<file path="src/rtl/ddr3_fsm.sv">
// ddr3_fsm: row/bank management and refresh scheduler feeding the DDR3 DFI
// command stage. It tracks the open row of each of the 8 banks. It turns flat
// read/write requests into PRECHARGE / ACTIVATE / READ / WRITE sequences and
// inserts a PRECHARGE-ALL + REFRESH pair every REFRESH_CYCLES clocks.
// Device timing is enforced downstream; this block only orders commands.
//
// Ports:
//   clock, reset           rising-edge clock, synchronous active-high reset
//   enable_i               DRAM initialised; gates command issue and refresh timer
//   mem_req_i/mem_wrt_i    upstream request (held until mem_rdy_o) and direction
//   mem_pre_i              auto-precharge after this access
//   mem_addr_i             {row, bank, col}
//   mem_rdy_o              one-cycle pulse on the READ/WRIT transfer
//   request_o/accept_i     command handshake to the DFI stage
//   command_o              {CS#,RAS#,CAS#,WE#}; NOOP while request_o is low
//   autopre_o, bank_o, addr_o  command qualifiers
module ddr3_fsm #(
  parameter int DDR_ROW_BITS   = 15,
  parameter int DDR_COL_BITS   = 9,
  parameter int REFRESH_CYCLES = 780
) (
  input  logic                                   clock,
  input  logic                                   reset,
  input  logic                                   enable_i,
  input  logic                                   mem_req_i,
  input  logic                                   mem_wrt_i,
  input  logic                                   mem_pre_i,
  input  logic [DDR_ROW_BITS+3+DDR_COL_BITS-1:0] mem_addr_i,
  output logic                                   mem_rdy_o,
  output logic                                   request_o,
  output logic [3:0]                             command_o,
  output logic                                   autopre_o,
  input  logic                                   accept_i,
  output logic [2:0]                             bank_o,
  output logic [DDR_ROW_BITS-1:0]                addr_o
);

  localparam int DDR_BANK_BITS = 3;
  localparam int NUM_BANKS     = 1 << DDR_BANK_BITS;
  localparam int TIMER_BITS    = $clog2(REFRESH_CYCLES + 1);

  localparam logic [3:0] CMD_NOOP = 4'b0111;
  localparam logic [3:0] CMD_READ = 4'b0101;
  localparam logic [3:0] CMD_WRIT = 4'b0100;
  localparam logic [3:0] CMD_ACTV = 4'b0011;
  localparam logic [3:0] CMD_PREC = 4'b0010;
  localparam logic [3:0] CMD_REFR = 4'b0001;

  typedef enum logic [2:0] {
    ST_IDLE, ST_PREC, ST_ACTV, ST_RDWR, ST_PREA, ST_REFR
  } state_t;

  state_t state_q, state_d;

  // Request address fields.
  logic [DDR_ROW_BITS-1:0]  req_row;
  logic [DDR_BANK_BITS-1:0] req_bank;
  logic [DDR_COL_BITS-1:0]  req_col;
  assign req_row  = mem_addr_i[DDR_COL_BITS+DDR_BANK_BITS +: DDR_ROW_BITS];
  assign req_bank = mem_addr_i[DDR_COL_BITS +: DDR_BANK_BITS];
  assign req_col  = mem_addr_i[DDR_COL_BITS-1:0];

  // Per-bank open flag and open row.
  logic [NUM_BANKS-1:0]    open_q;
  logic [DDR_ROW_BITS-1:0] row_q [NUM_BANKS];
  logic                    any_open, row_hit;
  assign any_open = |open_q;
  assign row_hit  = open_q[req_bank] && (row_q[req_bank] == req_row);

  // Refresh timer.
  logic [TIMER_BITS-1:0] refr_cnt_q;
  logic                  refr_pend_q, refr_expire, refr_done;
  assign refr_expire = enable_i && (refr_cnt_q == TIMER_BITS'(REFRESH_CYCLES - 1));

  logic xfer;
  assign xfer = request_o && accept_i;

  logic open_set, open_clr_one, open_clr_all;

  // Next command register contents.
  logic                    req_d, autopre_d;
  logic [3:0]              cmd_d;
  logic [2:0]              bank_d;
  logic [DDR_ROW_BITS-1:0] addr_d;

  always_comb begin
    // NOTE: every signal gets a default first so no path leaves one unassigned,
    // which would otherwise infer a latch.
    state_d      = state_q;
    req_d        = request_o;
    cmd_d        = command_o;
    bank_d       = bank_o;
    addr_d       = addr_o;
    autopre_d    = autopre_o;
    open_set     = 1'b0;
    open_clr_one = 1'b0;
    open_clr_all = 1'b0;
    refr_done    = 1'b0;
    mem_rdy_o    = 1'b0;

    unique case (state_q)
      ST_IDLE: begin
        if (enable_i) begin
          if (refr_pend_q)    state_d = any_open ? ST_PREA : ST_REFR;
          else if (mem_req_i) state_d = row_hit ? ST_RDWR
                                      : (open_q[req_bank] ? ST_PREC : ST_ACTV);
        end
      end
      ST_PREC: if (xfer) begin
        open_clr_one = 1'b1;
        state_d      = enable_i ? ST_ACTV : ST_IDLE;
      end
      ST_ACTV: if (xfer) begin
        open_set = 1'b1;
        state_d  = enable_i ? ST_RDWR : ST_IDLE;
      end
      ST_RDWR: if (xfer) begin
        mem_rdy_o    = 1'b1;
        open_clr_one = mem_pre_i;
        state_d      = ST_IDLE;
      end
      ST_PREA: if (xfer) begin
        open_clr_all = 1'b1;
        state_d      = enable_i ? ST_REFR : ST_IDLE;
      end
      ST_REFR: if (xfer) begin
        refr_done = 1'b1;
        state_d   = ST_IDLE;
      end
      default: state_d = ST_IDLE;
    endcase

    // Command registers only reload on a state change. Leaving a command state
    // needs a transfer, so a stalled handshake keeps all fields frozen, and
    // the next command loads on the same edge as the transfer.
    if (state_d != state_q) begin
      req_d     = 1'b1;
      bank_d    = req_bank;
      addr_d    = '0;
      autopre_d = 1'b0;
      unique case (state_d)
        ST_PREC: cmd_d = CMD_PREC;
        ST_ACTV: begin
          cmd_d  = CMD_ACTV;
          addr_d = req_row;
        end
        ST_RDWR: begin
          cmd_d                      = mem_wrt_i ? CMD_WRIT : CMD_READ;
          addr_d[DDR_COL_BITS-1:0]   = req_col;
          addr_d[10]                 = mem_pre_i;
          autopre_d                  = mem_pre_i;
        end
        ST_PREA: begin
          cmd_d      = CMD_PREC;
          bank_d     = '0;
          addr_d[10] = 1'b1;
        end
        ST_REFR: begin
          cmd_d  = CMD_REFR;
          bank_d = '0;
        end
        default: begin
          req_d  = 1'b0;
          cmd_d  = CMD_NOOP;
          bank_d = '0;
        end
      endcase
    end
  end

  // NOTE: sequential state uses non-blocking assignments so every register
  // samples the pre-edge values regardless of statement order.
  always_ff @(posedge clock) begin
    if (reset) begin
      state_q   <= ST_IDLE;
      request_o <= 1'b0;
      command_o <= CMD_NOOP;
      bank_o    <= '0;
      addr_o    <= '0;
      autopre_o <= 1'b0;
    end else begin
      state_q   <= state_d;
      request_o <= req_d;
      command_o <= cmd_d;
      bank_o    <= bank_d;
      addr_o    <= addr_d;
      autopre_o <= autopre_d;
    end
  end

  always_ff @(posedge clock) begin
    if (reset)             open_q           <= '0;
    else if (open_clr_all) open_q           <= '0;
    else if (open_set)     open_q[req_bank] <= 1'b1;
    else if (open_clr_one) open_q[req_bank] <= 1'b0;
  end

  // NOTE: the row store is not reset; a row is only read while its open flag
  // is set, and the flag is written together with the row.
  always_ff @(posedge clock) begin
    if (open_set) row_q[req_bank] <= req_row;
  end

  // Timer holds at 0 while disabled. An expiry while a refresh is already
  // pending is absorbed by the OR.
  always_ff @(posedge clock) begin
    if (reset) begin
      refr_cnt_q  <= '0;
      refr_pend_q <= 1'b0;
    end else begin
      if (!enable_i || refr_expire) refr_cnt_q <= '0;
      else                          refr_cnt_q <= refr_cnt_q + TIMER_BITS'(1);
      refr_pend_q <= (refr_pend_q && !refr_done) || refr_expire;
    end
  end

endmodule

</file>
<file path="config.mk">
export PLATFORM = ihp-sg13g2
export DESIGN_NAME = ddr3_fsm
export DESIGN_NICKNAME = d
export VERILOG_FILES = /design/src/rtl/ddr3_fsm.sv
export SDC_FILE = /design/constraint.sdc
export NUM_CORES = 1
export LEC_CHECK = 0
export BUFFER_PORTS_ARGS = -buffer_cell sg13g2_buf_2
export CORE_MARGIN = 20
export CORE_UTILIZATION = 30
export CTS_CLUSTER_SIZE = 5
export DETAILED_ROUTE_END_ITERATION = 8
export PLACE_DENSITY = 0.43
export RECOVER_POWER = 50
export SLEW_MARGIN = 25
export SYNTH_ARGS = -nofsm -noshare
export SYNTH_HDL_FRONTEND = slang
export SYNTH_SLANG_ARGS = --single-unit
</file>
<file path="constraint.sdc">
create_clock -name clock -period 4.98 [get_ports clock]
set_clock_uncertainty 0.05 [all_clocks]
set_input_delay 0.498 -clock clock [delete_from_list [all_inputs] [get_ports clock]]
set_output_delay 0.498 -clock clock [all_outputs]
set_load 0.05 [all_outputs]
</file>
After elaboration in Yosys (flattened, before gate mapping)
Memory sizes are Yosys's and may differ from the RTL's.
Index checks and enable logic that the tools add are counted.
{"block": "op_classes", "bitwise_logic": 3, "reduce_logical": 18, "n_lt_le_gt_ge": 2, "n_mux": 38, "n_eq_ne": 13, "n_addsub": 1}
{"op": "2-to-1 mux 3 bit", "count": 9}
{"op": "case mux 9 bit (2 select lines)", "count": 1}
{"op": "2-to-1 mux 8 bit", "count": 2}
{"op": "equality test 15 bit", "count": 1}
{"op": "2-to-1 mux 1 bit", "count": 15}
{"op": "case mux 3 bit (5 select lines)", "count": 1}
{"op": "equality test 3 x 2 -> 1 bit (second input constant)", "count": 4}
{"op": "equality test 3 bit (second input constant)", "count": 4}
{"op": "case mux 3 bit (4 select lines)", "count": 1}
{"op": "adder 10 x 1 -> 10 bit (second input constant)", "count": 1}
{"op": "equality test 10 bit (second input constant)", "count": 1}
{"op": "bitwise AND 8 bit", "count": 1}
{"op": "2-to-1 mux 2 bit", "count": 4}
{"op": "inverter 8 bit", "count": 1}
{"op": "OR 8 bit", "count": 1}
{"op": "OR reduction 2 bit", "count": 4}
{"op": "OR reduction 8 bit", "count": 1}
{"op": "equality test 3 x 1 -> 1 bit (second input constant)", "count": 2}
{"op": "logical AND 1 bit", "count": 5}
{"op": "OR reduction 5 bit", "count": 1}
{"op": "< comparator 3 x 4 -> 1 bit (second input constant)", "count": 1}
{"op": "2-to-1 mux 4 bit", "count": 1}
{"op": "binary-select mux 1 bit (select 3 bit)", "count": 1}
{"op": "demux 1 bit (select 3 bit)", "count": 1}
{"op": "9 further kinds", "count": 11}
{"block": "totals", "reg_bits": 46, "out_inout_bits": 25, "mem_count": 1, "ramBits": 120, "elab_cells": 85}
{"name": "row_q", "depth": 8, "width": 15, "read_ports": 1, "rd_clocked_by_memory_dff": 0, "wr": 1, "line_no": "65", "rtl": "logic [DDR_ROW_BITS-1:0] row_q [NUM_BANKS];"}

Logic depth before layout (Yosys ltp)
Gate-level depths: netlist of the first run.
{"block": "depth", "ltp_word": 11, "ltp_mapped": 13, "depth_no_buf": 8}

Least setup slack after synthesis of the first run
OpenSTA, ideal clock, no wires.
{"block": "synth_timing", "path_type": "in2reg", "start": "in mem_addr_i[9]", "end": "reg command_o[1]", "t_arrival_ns": 1.794, "n_path_buf": 3, "setup_ns": 0.119, "stages": 11, "path_slack_ns": 3.017, "required_ns": 4.811, "cell_sequence": "buf_8 > buf_16 > mux2_1 > mux4_1 > a221oi_1 > xnor2_1 > nor4_1 > and4_2 > a21oi_2 > buf_4 > a21o_1"}
{"block": "synth_via", "elab_chain_len": 11}
{"item": "start: declaration", "line_no": "28", "rtl": "input logic [DDR_ROW_BITS+3+DDR_COL_BITS-1:0] mem_addr_i,"}
{"item": "memory (8 x 15 bit) or binary-select mux 1 bit (select 3 bit) (tied branches)"}
{"item": "equality test 15 bit or 2-to-1 mux 1 bit (tied branches)", "line_no": "68, 106"}
{"item": "logical AND 1 bit or 2-to-1 mux 2 bit (tied branches)", "line_no": "68, 106"}
{"item": "2-to-1 mux 2 bit *", "line_no": "105", "rtl": "else if (mem_req_i) state_d = row_hit ? ST_RDWR"}
{"item": "2-to-1 mux 3 bit *", "line_no": "105"}
{"item": "2-to-1 mux 3 bit *", "line_no": "104", "rtl": "if (refr_pend_q) state_d = any_open ? ST_PREA : ST_REFR;"}
{"item": "2-to-1 mux 3 bit *", "line_no": "103", "rtl": "if (enable_i) begin"}
{"item": "case mux 3 bit (5 select lines) *", "line_no": "101", "rtl": "unique case (state_q)"}
{"item": "equality test 3 bit or equality test 3 x 1 -> 1 bit (tied branches)", "line_no": "141", "rtl": "unique case (state_d)"}
{"item": "OR reduction 2 bit (no line)"}
{"item": "case mux 3 bit (4 select lines)", "line_no": "141"}
{"item": "end signal: assignment", "line_no": "184", "rtl": "command_o <= cmd_d;"}
{"item": "end: declaration", "line_no": "31", "rtl": "output logic [3:0] command_o,"}
Every way passes the cells marked *; elsewhere a longest branch is shown, timed or not. The select of a mux whose other input is x is not followed.
A chain may end at the register's enable or synchronous reset.

Final worst setup path of the first run
{"block": "layout_timing", "start": "in mem_addr_i[11]", "end": "reg addr_o[13]"}
{"block": "layout_via", "elab_chain_len": 10}
{"item": "memory (8 x 15 bit) or binary-select mux 1 bit (select 3 bit) (tied branches)"}
{"item": "equality test 15 bit or 2-to-1 mux 1 bit (tied branches)", "line_no": "68, 106"}
{"item": "logical AND 1 bit or 2-to-1 mux 2 bit (tied branches)", "line_no": "68, 106"}
{"item": "2-to-1 mux 2 bit *", "line_no": "105"}
{"item": "2-to-1 mux 3 bit *", "line_no": "105"}
{"item": "2-to-1 mux 3 bit *", "line_no": "104"}
{"item": "2-to-1 mux 3 bit *", "line_no": "103"}
{"item": "case mux 3 bit (5 select lines) *", "line_no": "101"}
{"item": "equality test 3 x 2 -> 1 bit", "line_no": "141"}
{"item": "2-to-1 mux 4 bit", "line_no": "141"}
{"item": "end signal: assignment", "line_no": "186", "rtl": "addr_o <= addr_d;"}
{"item": "end: declaration", "line_no": "35", "rtl": "output logic [DDR_ROW_BITS-1:0] addr_o"}
Marks and branches as above.

==> impl_metrics.py, run 1 <==
metrics = {
    "status": {
        "outcome": "finished with violations",
        "failing_checks": "fanout limit",
    },
    "synthesis": {
        "synth.distinct_cells": 40,
        "syn-cell-area_um2": 15300,
        "synthFlopType": "sg13g2_dfrbpq_1",
        "yosys.area.top_type": "sg13g2_dfrbpq_1",
        "yosys_register_bits": 165,
        "syn-mean-instance-area_um2": 20.7,
        "synth_comb_area_leader": "multiplexers",
        "post_synth_and_or_nand_nor_area_fraction_pct": 10.6,
        "yosys-top-cells-area": "sg13g2_dfrbpq_1, sg13g2_mux2_1, sg13g2_nand2_1, sg13g2_o21ai_1, sg13g2_buf_1",
        "muxShareOfSynthArea_pct": 21.8,
        "ys_warn_count": 1,
        "post_synth_xor_area_fraction_pct": 2.19,
        "postSynthCellCount": 737,
        "post-synth-top-area-fraction_pct": 53.0,
        "ys_seq_area_share_pct": 53.0,
        "synth_compound_gate_area_share_pct": 6.70,
    },
    "clock_tree": {
        "cts_sinks": 165,
        "worst_skew_pair.late_latency_ns": 0.37,
        "postCtsHoldBufs": 0,
        "htree_levels": 5,
        "clockRootBuffer": "sg13g2_buf_8",
        "cts_buffers": 49,
        "clock_tree.buffer_depth": 3,
        "worst_setup_hold_path_clk_slew_ns": 0.03,
        "cts_tree": "built",
        "cts_repair_resize_count": 0,
        "post-cts-setup-buffers": 0,
    },
    "floorplan": {
        "num_tap_cells": 0,
        "dieHeight_um": 265,
        "dieWidth_um": 265,
        "pin_count": 59,
        "dieArea_um2": 70500,
        "core_um2": 49400,
        "start_util_pct": 30.9,
        "rows": 58,
    },
    "placement": {
        "gp_congestion": 0.458,
        "portBuffers": 57,
        "placed_cells_incl_taps": 948,
        "dp_hpwl_mm": 24.6,
        "dpl-instance-area_um2": 16600,
    },
    "pwr": {
        "power.combinational.fraction_pct": 5.3,
        "power_report.internal_total_w": 0.00289,
        "worst_vdd_ir_mv": 5.50,
        "fraction_of_power_spent_switching_nets_pct": 16.8,
        "cellPowerDensity_nw_per_um2": 192,
        "total_leakage_power_nw": 2040,
        "sequentialPowerShare_pct": 54.0,
        "clock_power_share_pct": 40.7,
        "netSwitchingPower_w": 0.000584,
        "finalPower_w": 0.00348,
    },
    "final_layout": {
        "drive_gt1_share_pct": 9.08,
        "post_layout_nets": 1033,
        "fin_cells": 1002,
        "layout.cell_area.non_filler_um2": 18100,
        "fillerInstances": 3118,
        "areaGrowthSynthToFinish_pct": 18.8,
        "antenna_cells": 0,
    },
    "critical_path": {
        "timing.critical_path.to_type": "flop",
        "timing.critical_path.cells": "buf_1, buf_1, buf_1, buf_1, or2_1, a21oi_1, a221oi_1, xor2_1, nand3b_1, nor4_2, a21oi_2, buf_1, buf_1, o21ai_1",
        "worstPathRequired_ns": 5.17,
        "timing.critical_path.buf_inv": 6,
        "setup.worst_path.start_class": "input pin",
        "worstSetupPathType": "in2reg",
        "cpLargestDelayFamily": "buffers and inverters",
        "critical_path.slowest_cell": "sg13g2_nor4_2",
        "crit_path_max_incr_delay_ns": 0.25,
        "highest_net_fanout_along_the_worst_path": 8,
        "critical_path_arrival_ns": 2.95,
        "critical_path.most_common_cell": "sg13g2_buf_1",
        "ff2ff_setup_slack_ns": 2.75,
    },
    "global_route": {
        "busiest_layer": "Metal2",
        "metal2_resource_use_gr_pct": 14.0,
        "metal4_resource_use_gr_pct": 0,
        "largest_net_degree_at_the_start_of_global_routing": 17,
        "first_global_vias": 6570,
        "first_pass_grt_wire_length_mm": 49.1,
        "groute.layer.metal3.usage_pct": 11.4,
        "antenna_violations_before_repair": 0,
        "grt_remaining_overflow": 0,
        "grt_util_all_layers_pct": 6.31,
    },
    "routing": {
        "wl_per_cell_um": 32.6,
        "metal2Wirelength_mm": 16.0,
        "drt-pass1-iter-count": 4,
        "initial_drc_count": 209,
        "wl_metal3_mm": 16.3,
        "drt-vias-per-instance": 5.79,
        "routed_wirelength_mm": 32.6,
        "drt_drc_violations_left": 0,
        "routed-wl-metal4_um": 296,
        "ant_nets": 0,
        "routed-via-count": 5799,
    },
    "timing": {
        "max_slew_violation_count": 0,
        "report.final.setup_viol": 0,
        "aggregate_negative_setup_slack_ns": 0,
        "setup_repair_after_global_routing_missed_its_margin": "false",
        "fanout_violations": 1,
        "slew-limit-headroom_pct": 73.7,
        "timing.final.hold_violations": 0,
        "tightestPinTransition_ns": 0.660,
        "final_period_minus_worst_setup_slack_ns": 2.76,
        "fmaxAchievable_mhz": 362,
        "timing.final.crit_share_pct": 55.5,
    },
    "hold_path": {
        "worstHoldPathType": "in2reg",
    },
    "flow_run": {
        "max_cap_violations": 0,
    },
}
-- flip-flops by register name, indices dropped and copies added (netlist names) --
name,flops
bank_o,3
state_q,3
autopre_o,1
command_o,3
refr_cnt_q,10
open_q,8
request_o,1
row_q,120
refr_pend_q,1
addr_o,15
-- metal layers --
layer   vias to the layer above  part of all wire, %
Metal3                       41                   50
Metal5                        -                    0
Metal4                        0                 0.91
Metal2                     2669                   49
Metal1                     3089                    -
-- stage by stage --
| stage | utilization (%) | worst slack [ns] | hold WS (ns) |
|---|---|---|---|
| 6_report | 36.7 | 2.22 | 0.228 |
| 5_1_grt | 36.7 | 1.99 | 0.201 |
| 4_1_cts | 36.8 | 2.32 | 0.203 |
| 3_5_place_dp | 33.7 | 1.90 | 0.227 |
| 3_3_place_gp | 33.7 | 1.95 | 0.223 |
| 2_1_floorplan | - | 3.02 | 0.244 |
-- cell families after synthesis --
family,after synthesis
simple gates,184
mux,177
flops,165
compound gates,101
buf+inv,85
xor+xnor,23
other cells,2
-- final cells by class --
cell class              count  area [µm²]  area share [%]
clock buffers              49        1500            8.30
clock inverters             5        27.2           0.150
inverters                  13        79.8           0.441
multi-input cells         485        6300            34.8
flip-flops and latches    165        8080            44.6
tie cells                 166        1200            6.65
repair buffers            119         920            5.08
-- placed cells by master (no fill, tap or decap), drive strengths merged, types with 4 or more instances in the layout --
master	n
mux2	171
buf	168
dfrbpq	165
tiehi	165
nand2	65
o21ai	43
nor2	28
a21oi	27
nand3	18
inv	18
and2	17
a22oi	16
xnor2	14
nor2b	12
nand4	10
a221oi	10
xor2	9
nor3	7
mux4	6
nor4	6
a21o	5
nand2b	5
nand3b	5
or2	4
-- Yosys cell counts (10+ instances only) --
| master | count |
|---|---|
| sg13g2_buf_2 | 14 |
| sg13g2_nand4_1 | 10 |
| sg13g2_xnor2_1 | 14 |
| sg13g2_mux2_1 | 171 |
| sg13g2_buf_4 | 13 |
| sg13g2_a22oi_1 | 16 |
| sg13g2_nand2_1 | 64 |
| sg13g2_inv_1 | 10 |
| sg13g2_buf_1 | 38 |
| sg13g2_a21oi_1 | 26 |
| sg13g2_and2_1 | 17 |
| sg13g2_nand3_1 | 18 |
| sg13g2_dfrbpq_1 | 165 |
| sg13g2_o21ai_1 | 43 |
| sg13g2_a221oi_1 | 10 |
| sg13g2_nor2_1 | 27 |
-- path summary, 6_finish.rpt --
check,endpoint,cells after the start,start
hold reg to reg,autopre_o$_SDFFE_PP0P_,2,autopre_o$_SDFFE_PP0P_
hold / removal,refr_pend_q$_SDFF_PP0_,2,reset
setup reg to reg,row_q[0][14]$_DFFE_PP_,5,request_o$_SDFFE_PP0P_
setup / recovery,addr_o[13]$_SDFFE_PP0P_,14,mem_addr_i[11]
-- power groups by stage --
stage / Clock, W / Combinational [W] / Sequential, W
2_1_floorplan: 0 / 0.000137 / 0.00190
3_3_place_gp: 0 / 0.000189 / 0.00189
5_1_grt: 0.00149 / 0.000207 / 0.00188
6_report: 0.00141 / 0.000185 / 0.00188
4_1_cts: 0.00143 / 0.000188 / 0.00188
3_5_place_dp: 0 / 0.000188 / 0.00189
Note: power is estimated with default switching activity, not from simulation.
==> run 2, diff against run 1 <==
==> constraint.sdc (replaced) <==
create_clock -name clock -period 2.8 [get_ports clock]
set_clock_uncertainty 0.05 [all_clocks]
set_input_delay 0.28 -clock clock [delete_from_list [all_inputs] [get_ports clock]]
set_output_delay 0.28 -clock clock [all_outputs]
set_load 0.05 [all_outputs]
==> impl_metrics.py, run 2 (synthesis results as in run 1) <==
metrics = {
    "routing": {
        "drt_drc_violations_left": 0,
        "routed-via-count": 5812,
        "routed-wl-metal4_um": 383,
        "drt-pass1-iter-count": 4,
        "initial_drc_count": 215,
        "metal2Wirelength_mm": 16.1,
        "wl_metal3_mm": 16.3,
        "ant_nets": 0,
        "drt-vias-per-instance": 5.73,
        "routed_wirelength_mm": 32.8,
        "wl_per_cell_um": 32.4,
    },
    "hold_path": {
        "worstHoldPathType": "in2reg",
        "hold_path.startpoint": "mem_addr_i[23]",
        "min_delay_path_depth": 3,
    },
    "global_route": {
        "grt_remaining_overflow": 0,
        "first_pass_grt_wire_length_mm": 48.9,
        "antenna_violations_before_repair": 0,
        "metal2_resource_use_gr_pct": 14.1,
        "largest_net_degree_at_the_start_of_global_routing": 17,
        "metal4_resource_use_gr_pct": 0,
        "groute.layer.metal3.usage_pct": 11.3,
        "first_global_vias": 6418,
        "grt_util_all_layers_pct": 6.31,
        "busiest_layer": "Metal2",
    },
    "timing": {
        "setup_repair_after_global_routing_missed_its_margin": "false",
        "fanout_violations": 1,
        "max_slew_violation_count": 0,
        "report.final.setup_viol": 0,
        "fmaxAchievable_mhz": 489,
        "timing.final.hold_violations": 0,
        "aggregate_negative_setup_slack_ns": 0,
        "final_period_minus_worst_setup_slack_ns": 2.05,
        "slew-limit-headroom_pct": 81.8,
        "tightestPinTransition_ns": 0.457,
        "timing.final.crit_share_pct": 73.1,
    },
    "critical_path": {
        "cell_depth_of_the_worst_flop_to_flop_path": 9,
        "highest_net_fanout_along_the_worst_path": 8,
        "timing.critical_path.from": "mem_addr_i[11]",
        "critical_path_arrival_ns": 2.24,
        "timing.critical_path.buf_inv": 4,
        "setup.worst_path.start_class": "input pin",
        "worstPathRequired_ns": 2.99,
        "timing.critical_path.to_type": "flop",
        "crit_path_max_incr_delay_ns": 0.38,
        "critical_path.slowest_cell": "sg13g2_nand3_1",
        "timing.critical_path.cells": "buf_2, buf_2, buf_1, nor2b_1, a22oi_1, o21ai_1, nand4_1, nand3_1, buf_8, nor2b_1, nand2_1, o21ai_1",
        "cpLargestDelayFamily": "simple AND/OR/NAND/NOR gates",
        "path_depth": 12,
        "reg2reg_from": "state_q[1]$_SDFF_PP0_",
        "worstSetupPathType": "in2reg",
    },
    "pwr": {
        "total_leakage_power_nw": 2040,
        "worst_vdd_ir_mv": 5.52,
        "finalPower_w": 0.00619,
        "cellPowerDensity_nw_per_um2": 339,
    },
    "clock_tree": {
        "clockRootBuffer": "sg13g2_buf_8",
        "htree_levels": 5,
        "worst_setup_hold_path_clk_slew_ns": 0.03,
        "cts_buffers": 49,
        "cts_tree": "built",
        "post-cts-setup-buffers": 0,
        "postCtsHoldBufs": 0,
        "worst_skew_pair.late_latency_ns": 0.37,
        "cts_repair_resize_count": 0,
        "clock_tree.buffer_depth": 3,
        "cts_sinks": 165,
    },
    "floorplan": {
        "rows": 58,
        "start_util_pct": 30.9,
        "core_um2": 49400,
        "dieHeight_um": 265,
        "dieWidth_um": 265,
        "pin_count": 59,
        "dieArea_um2": 70500,
        "num_tap_cells": 0,
    },
    "placement": {
        "portBuffers": 57,
        "dp_hpwl_mm": 24.8,
        "gp_congestion": 0.459,
        "placed_cells_incl_taps": 960,
    },
    "final_layout": {
        "multi_input_comb_area_um2": 6290,
        "regArea_um2": 8080,
        "fillerInstances": 3096,
        "largest_register_ffs": 120,
        "final_cell_mix": "sg13g2_mux2_1, sg13g2_dfrbpq_1, sg13g2_tiehi",
        "areaGrowthSynthToFinish_pct": 19.6,
        "top_register": "row_q",
        "largest_registers": "row_q: 120 flops, addr_o: 15 flops, refr_cnt_q: 10 flops",
        "layout_commonest_cell": "sg13g2_mux2_1",
        "drive_gt1_share_pct": 10.1,
        "fin_cells": 1014,
        "antenna_cells": 0,
        "post_layout_nets": 1045,
    },
    "flow_run": {
        "max_cap_violations": 0,
    },
    "status": {
        "outcome": "finished with violations",
        "failing_checks": "fanout limit",
    },
}
[run 2: cell types whose count changed in the layout (fill, tap and decap cells not counted)]
cell            delta
sg13g2_buf_8       +2
sg13g2_nor2b_1     +1
sg13g2_nor2b_2     -1
sg13g2_buf_2      +10
[run 2: metrics by stage]
stage	hold slack (ns)	cell area [µm²]	utilization (%)	worst slack (ns)
2_1_floorplan	0.244	16400	-	1.06
3_3_place_gp	0.224	16800	34.0	0.365
3_5_place_dp	0.226	16800	34.0	0.353
4_1_cts	0.0297	18300	37.1	0.760
5_1_grt	0.0415	18300	37.0	0.595
6_report	0.0568	18300	37.0	0.754
[run 2: final cells by class]
cell class	count	share of cell area, %
repair buffers	131	5.80
tie cells	166	6.60
multi-input cells	485	34.5
clock buffers	49	8.24
inverters	13	0.437
clock inverters	5	0.149
flip-flops and latches	165	44.3
[run 2: report_power, final]
part	total, W	internal [W]	switching (W)
Combinational	0.000338	0.000139	0.000199
Sequential	0.00334	0.00331	0.0000305
Clock	0.00252	0.00170	0.000814
Total	0.00619	0.00515	0.00104
[run 2: layer usage]
| metal | vias to the layer above | share of wire, % |
|---|---|---|
| Metal1 | 3106 | - |
| Metal2 | 2658 | 49 |
| Metal3 | 44 | 50 |
| Metal4 | 4 | 1.2 |
| Metal5 | - | 0.12 |
[run 2: worst min-delay path: cells and delay by family]
| family | cells | cell delay, ns |
|---|---|---|
| buffers and inverters | 1 | 0.08 |
| AOI/OAI and AO/OA | 1 | 0.05 |
| and+or+nand+nor | 1 | 0.04 |
[run 2: final timing paths]
check | to | slack, ns
worst max-delay path | addr_o[12]$_SDFFE_PP0P_ | 0.75
worst min-delay path | addr_o[11]$_SDFFE_PP0P_ | 0.06
worst max register to register | addr_o[7]$_SDFFE_PP0P_ | 0.89
worst min register to register | addr_o[1]$_SDFFE_PP0P_ | 0.23
==> run 3, diff against run 2 <==
--- a/config.mk
+++ b/config.mk
@@ -5,6 +5,7 @@
 export SDC_FILE = /design/constraint.sdc
 export NUM_CORES = 1
 export LEC_CHECK = 0
+export ABC_AREA = 1
 export BUFFER_PORTS_ARGS = -buffer_cell sg13g2_buf_2
 export CORE_MARGIN = 20
 export CORE_UTILIZATION = 30
==> constraint.sdc (replaced) <==
create_clock -name clock -period 2.15 [get_ports clock]
set_clock_uncertainty 0.05 [all_clocks]
set_input_delay 0.215 -clock clock [delete_from_list [all_inputs] [get_ports clock]]
set_output_delay 0.215 -clock clock [all_outputs]
set_load 0.05 [all_outputs]
==> impl_metrics.py, run 3 <==
metrics = {
    "status": {
        "outcome": "finished with violations",
        "failing_checks": "fanout limit",
    },
    "global_route": {
        "first_pass_grt_wire_length_mm": 55.0,
        "first_global_vias": 7752,
        "antenna_violations_before_repair": 0,
        "grt_remaining_overflow": 0,
        "largest_net_degree_at_the_start_of_global_routing": 17,
        "grt_util_all_layers_pct": 6.76,
    },
    "critical_path": {
        "worstPathRequired_ns": 2.34,
        "highest_net_fanout_along_the_worst_path": 8,
        "critical_path_arrival_ns": 2.01,
        "cpLargestDelayFamily": "buffers and inverters",
        "timing.critical_path.cells": "inv_1, nor2_1, inv_1, nor3_2, inv_1, nor2_1, buf_1, buf_1, nor2_1, a21oi_1",
        "setup.worst_path.start_class": "flop",
        "timing.critical_path.buf_inv": 5,
        "timing.critical_path.to_type": "flop",
        "cell_depth_of_the_worst_flop_to_flop_path": 10,
        "crit_path_max_incr_delay_ns": 0.26,
        "ff2ff_setup_slack_ns": 0.33,
        "worstSetupPathType": "reg2reg",
        "reg2reg_from": "state_q[1]$_SDFF_PP0_",
        "critical_path.slowest_cell": "sg13g2_buf_1",
        "rr_endpoint": "row_q[7][8]$_DFFE_PP_",
    },
    "hold_path": {
        "worstHoldPathType": "in2reg",
        "hold_path.startpoint": "mem_wrt_i",
        "min_delay_path_depth": 4,
        "min_to": "command_o[0]$_SDFFE_PP1P_",
    },
    "synthesis": {
        "post-synth-top-area-fraction_pct": 52.0,
        "syn-mean-instance-area_um2": 15.3,
        "ys_seq_area_share_pct": 52.0,
        "yosys.area.top_type": "sg13g2_dfrbpq_1",
        "synth.distinct_cells": 31,
        "ys_warn_count": 1,
        "yosys_register_bits": 165,
        "post-synth-top-count-cell": "sg13g2_nand2_1",
        "synthFlopType": "sg13g2_dfrbpq_1",
        "ys_top_cells_by_count": "sg13g2_nand2_1, sg13g2_dfrbpq_1, sg13g2_nor2_1",
        "postSynthCellCount": 1018,
        "syn-cell-area_um2": 15500,
        "yosys-top-cells-area": "sg13g2_dfrbpq_1, sg13g2_nand2_1, sg13g2_o21ai_1, sg13g2_nor2_1, sg13g2_nand3_1",
    },
    "pwr": {
        "power.combinational.fraction_pct": 8.1,
        "worst_vdd_ir_mv": 15.8,
        "clock_power_share_pct": 39.0,
        "sequentialPowerShare_pct": 53.0,
        "cellPowerDensity_nw_per_um2": 432,
        "power_report.internal_total_w": 0.00684,
        "netSwitchingPower_w": 0.00156,
        "total_leakage_power_nw": 2040,
        "fraction_of_power_spent_switching_nets_pct": 18.6,
    },
    "final_layout": {
        "post_layout_nets": 1410,
        "layout_commonest_cell": "sg13g2_nand2_1",
        "regArea_um2": 8080,
        "drive_gt1_share_pct": 15.4,
        "fin_cells": 1379,
        "largest_registers": "row_q: 120 flops, addr_o: 15 flops, refr_cnt_q: 10 flops",
        "top_register": "row_q",
        "areaGrowthSynthToFinish_pct": 25.3,
        "multi_input_comb_area_um2": 6340,
        "antenna_cells": 0,
        "final_cell_mix": "sg13g2_nand2_1, sg13g2_dfrbpq_1, sg13g2_tiehi",
        "fillerInstances": 3297,
        "largest_register_ffs": 120,
    },
    "clock_tree": {
        "postCtsHoldBufs": 11,
        "htree_levels": 5,
        "post-cts-setup-buffers": 0,
        "cts_sinks": 165,
        "worst_setup_hold_path_clk_slew_ns": 0.03,
        "cts_buffers": 49,
        "cts_repair_resize_count": 0,
        "clock_tree.buffer_depth": 3,
        "worst_skew_pair.late_latency_ns": 0.37,
        "cts_tree": "built",
        "clockRootBuffer": "sg13g2_buf_8",
    },
    "timing": {
        "final_period_minus_worst_setup_slack_ns": 1.82,
        "slew-limit-headroom_pct": 83.4,
        "max_slew_violation_count": 0,
        "fanout_violations": 1,
        "timing.final.hold_violations": 0,
        "tightestPinTransition_ns": 0.416,
        "timing.final.crit_share_pct": 84.8,
        "aggregate_negative_setup_slack_ns": 0,
        "report.final.setup_viol": 0,
        "fmaxAchievable_mhz": 548,
        "setup_repair_after_global_routing_missed_its_margin": "false",
    },
    "floorplan": {
        "dieWidth_um": 268,
        "rows": 59,
        "dieArea_um2": 71600,
        "dieHeight_um": 268,
        "core_um2": 50600,
        "num_tap_cells": 0,
        "start_util_pct": 30.7,
        "pin_count": 59,
    },
    "routing": {
        "ant_nets": 0,
        "routed_wirelength_mm": 36.0,
        "drt-pass1-iter-count": 4,
        "drt_drc_violations_left": 0,
        "wl_per_cell_um": 26.1,
        "initial_drc_count": 310,
        "drt-vias-per-instance": 5.33,
        "routed-via-count": 7345,
    },
    "placement": {
        "placed_cells_incl_taps": 1314,
        "portBuffers": 57,
        "dp_hpwl_mm": 27.8,
        "gp_congestion": 0.499,
    },
    "flow_run": {
        "max_cap_violations": 0,
    },
}
run 3: cell types whose count changed after synthesis, moves of 31 or more:
cell,previous run,this run
sg13g2_nand2_1,64,270
sg13g2_inv_1,10,47
sg13g2_nand3_1,18,73
sg13g2_o21ai_1,43,105
sg13g2_mux2_1,171,0
sg13g2_nor2_2,1,32
sg13g2_nor2_1,27,108
sg13g2_a21oi_1,26,68
run 3: final cells by class:
cell class                      instances  area share [%]
Sequential cell                       165            41.5
Multi-Input combinational cell        743            32.5
Timing Repair Buffer                  198            10.2
Clock buffer                           49            7.72
Tie cell                              166            6.19
Inverter                               53            1.65
Clock inverter                          5           0.140
run 3: worst reg2reg max path: stages (launching register included):
cell	delay [ns]
sg13g2_dfrbpq_1	0.24
sg13g2_inv_1	0.07
sg13g2_nor2_1	0.08
sg13g2_inv_1	0.09
sg13g2_nor3_2	0.20
sg13g2_inv_1	0.14
sg13g2_nor2_1	0.22
sg13g2_buf_1	0.18
sg13g2_buf_1	0.26
sg13g2_nor2_1	0.07
sg13g2_a21oi_1	0.08
run 3: power by group through the flow:
stage / sequential (W) / clock [W] / combinational (W)
after floorplan: 0.00456 / 0 / 0.000375
after global placement: 0.00449 / 0 / 0.000687
after detailed placement: 0.00449 / 0 / 0.000687
after CTS: 0.00446 / 0.00334 / 0.000702
after global routing: 0.00446 / 0.00349 / 0.000758
final: 0.00445 / 0.00328 / 0.000677
run 3: how the worst max path moves through the flow:
| stage | start | end | slack [ns] | cells after the start |
|---|---|---|---|---|
| floorplan | request_o$_SDFFE_PP0P_ | row_q[4][3]$_DFFE_PP_ | 0.17 | 10 |
| detailed placement | mem_addr_i[11] | addr_o[0]$_SDFFE_PP0P_ | -0.12 | 20 |
| global placement | mem_addr_i[11] | addr_o[0]$_SDFFE_PP0P_ | -0.08 | 20 |
| finish | state_q[1]$_SDFF_PP0_ | row_q[7][8]$_DFFE_PP_ | 0.33 | 10 |
| CTS | mem_addr_i[11] | addr_o[0]$_SDFFE_PP0P_ | 0.28 | 20 |
| global route | mem_addr_i[11] | addr_o[0]$_SDFFE_PP0P_ | 0.11 | 20 |
run 3: through the flow:
step           utilization, %  hold WS, ns  total power (W)  area (µm²)  setup WS, ns
2_1_floorplan               -        0.196          0.00494       16700         0.173
3_3_place_gp             35.2        0.207          0.00518       17800       -0.0793
3_5_place_dp             35.2        0.207          0.00518       17800        -0.117
4_1_cts                  38.6      0.00372          0.00850       19500         0.279
5_1_grt                  38.5      0.00251          0.00871       19500         0.114
6_report                 38.5       0.0333          0.00841       19500         0.327
run 3: cell families (layout without fill, tap and decap cells):
| family | after synthesis | in the layout | synth area share, % |
|---|---|---|---|
| simple gates | 554 | 554 | 29.2 |
| xor+xnor | 2 | 2 | 0.187 |
| compound gates | 187 | 187 | 11.4 |
| flops | 165 | 165 | 52.0 |
| buf+inv | 108 | 305 | 7.09 |
| other cells | 2 | 166 | 0.0934 |
run 3: metal layers:
metal	global-route usage, %	vias to the layer above	wire length, µm
Metal1	-	3999	-
Metal2	15.8	3299	18600
Metal3	11.6	47	17000
Metal4	0	0	463
Metal5	0	-	0
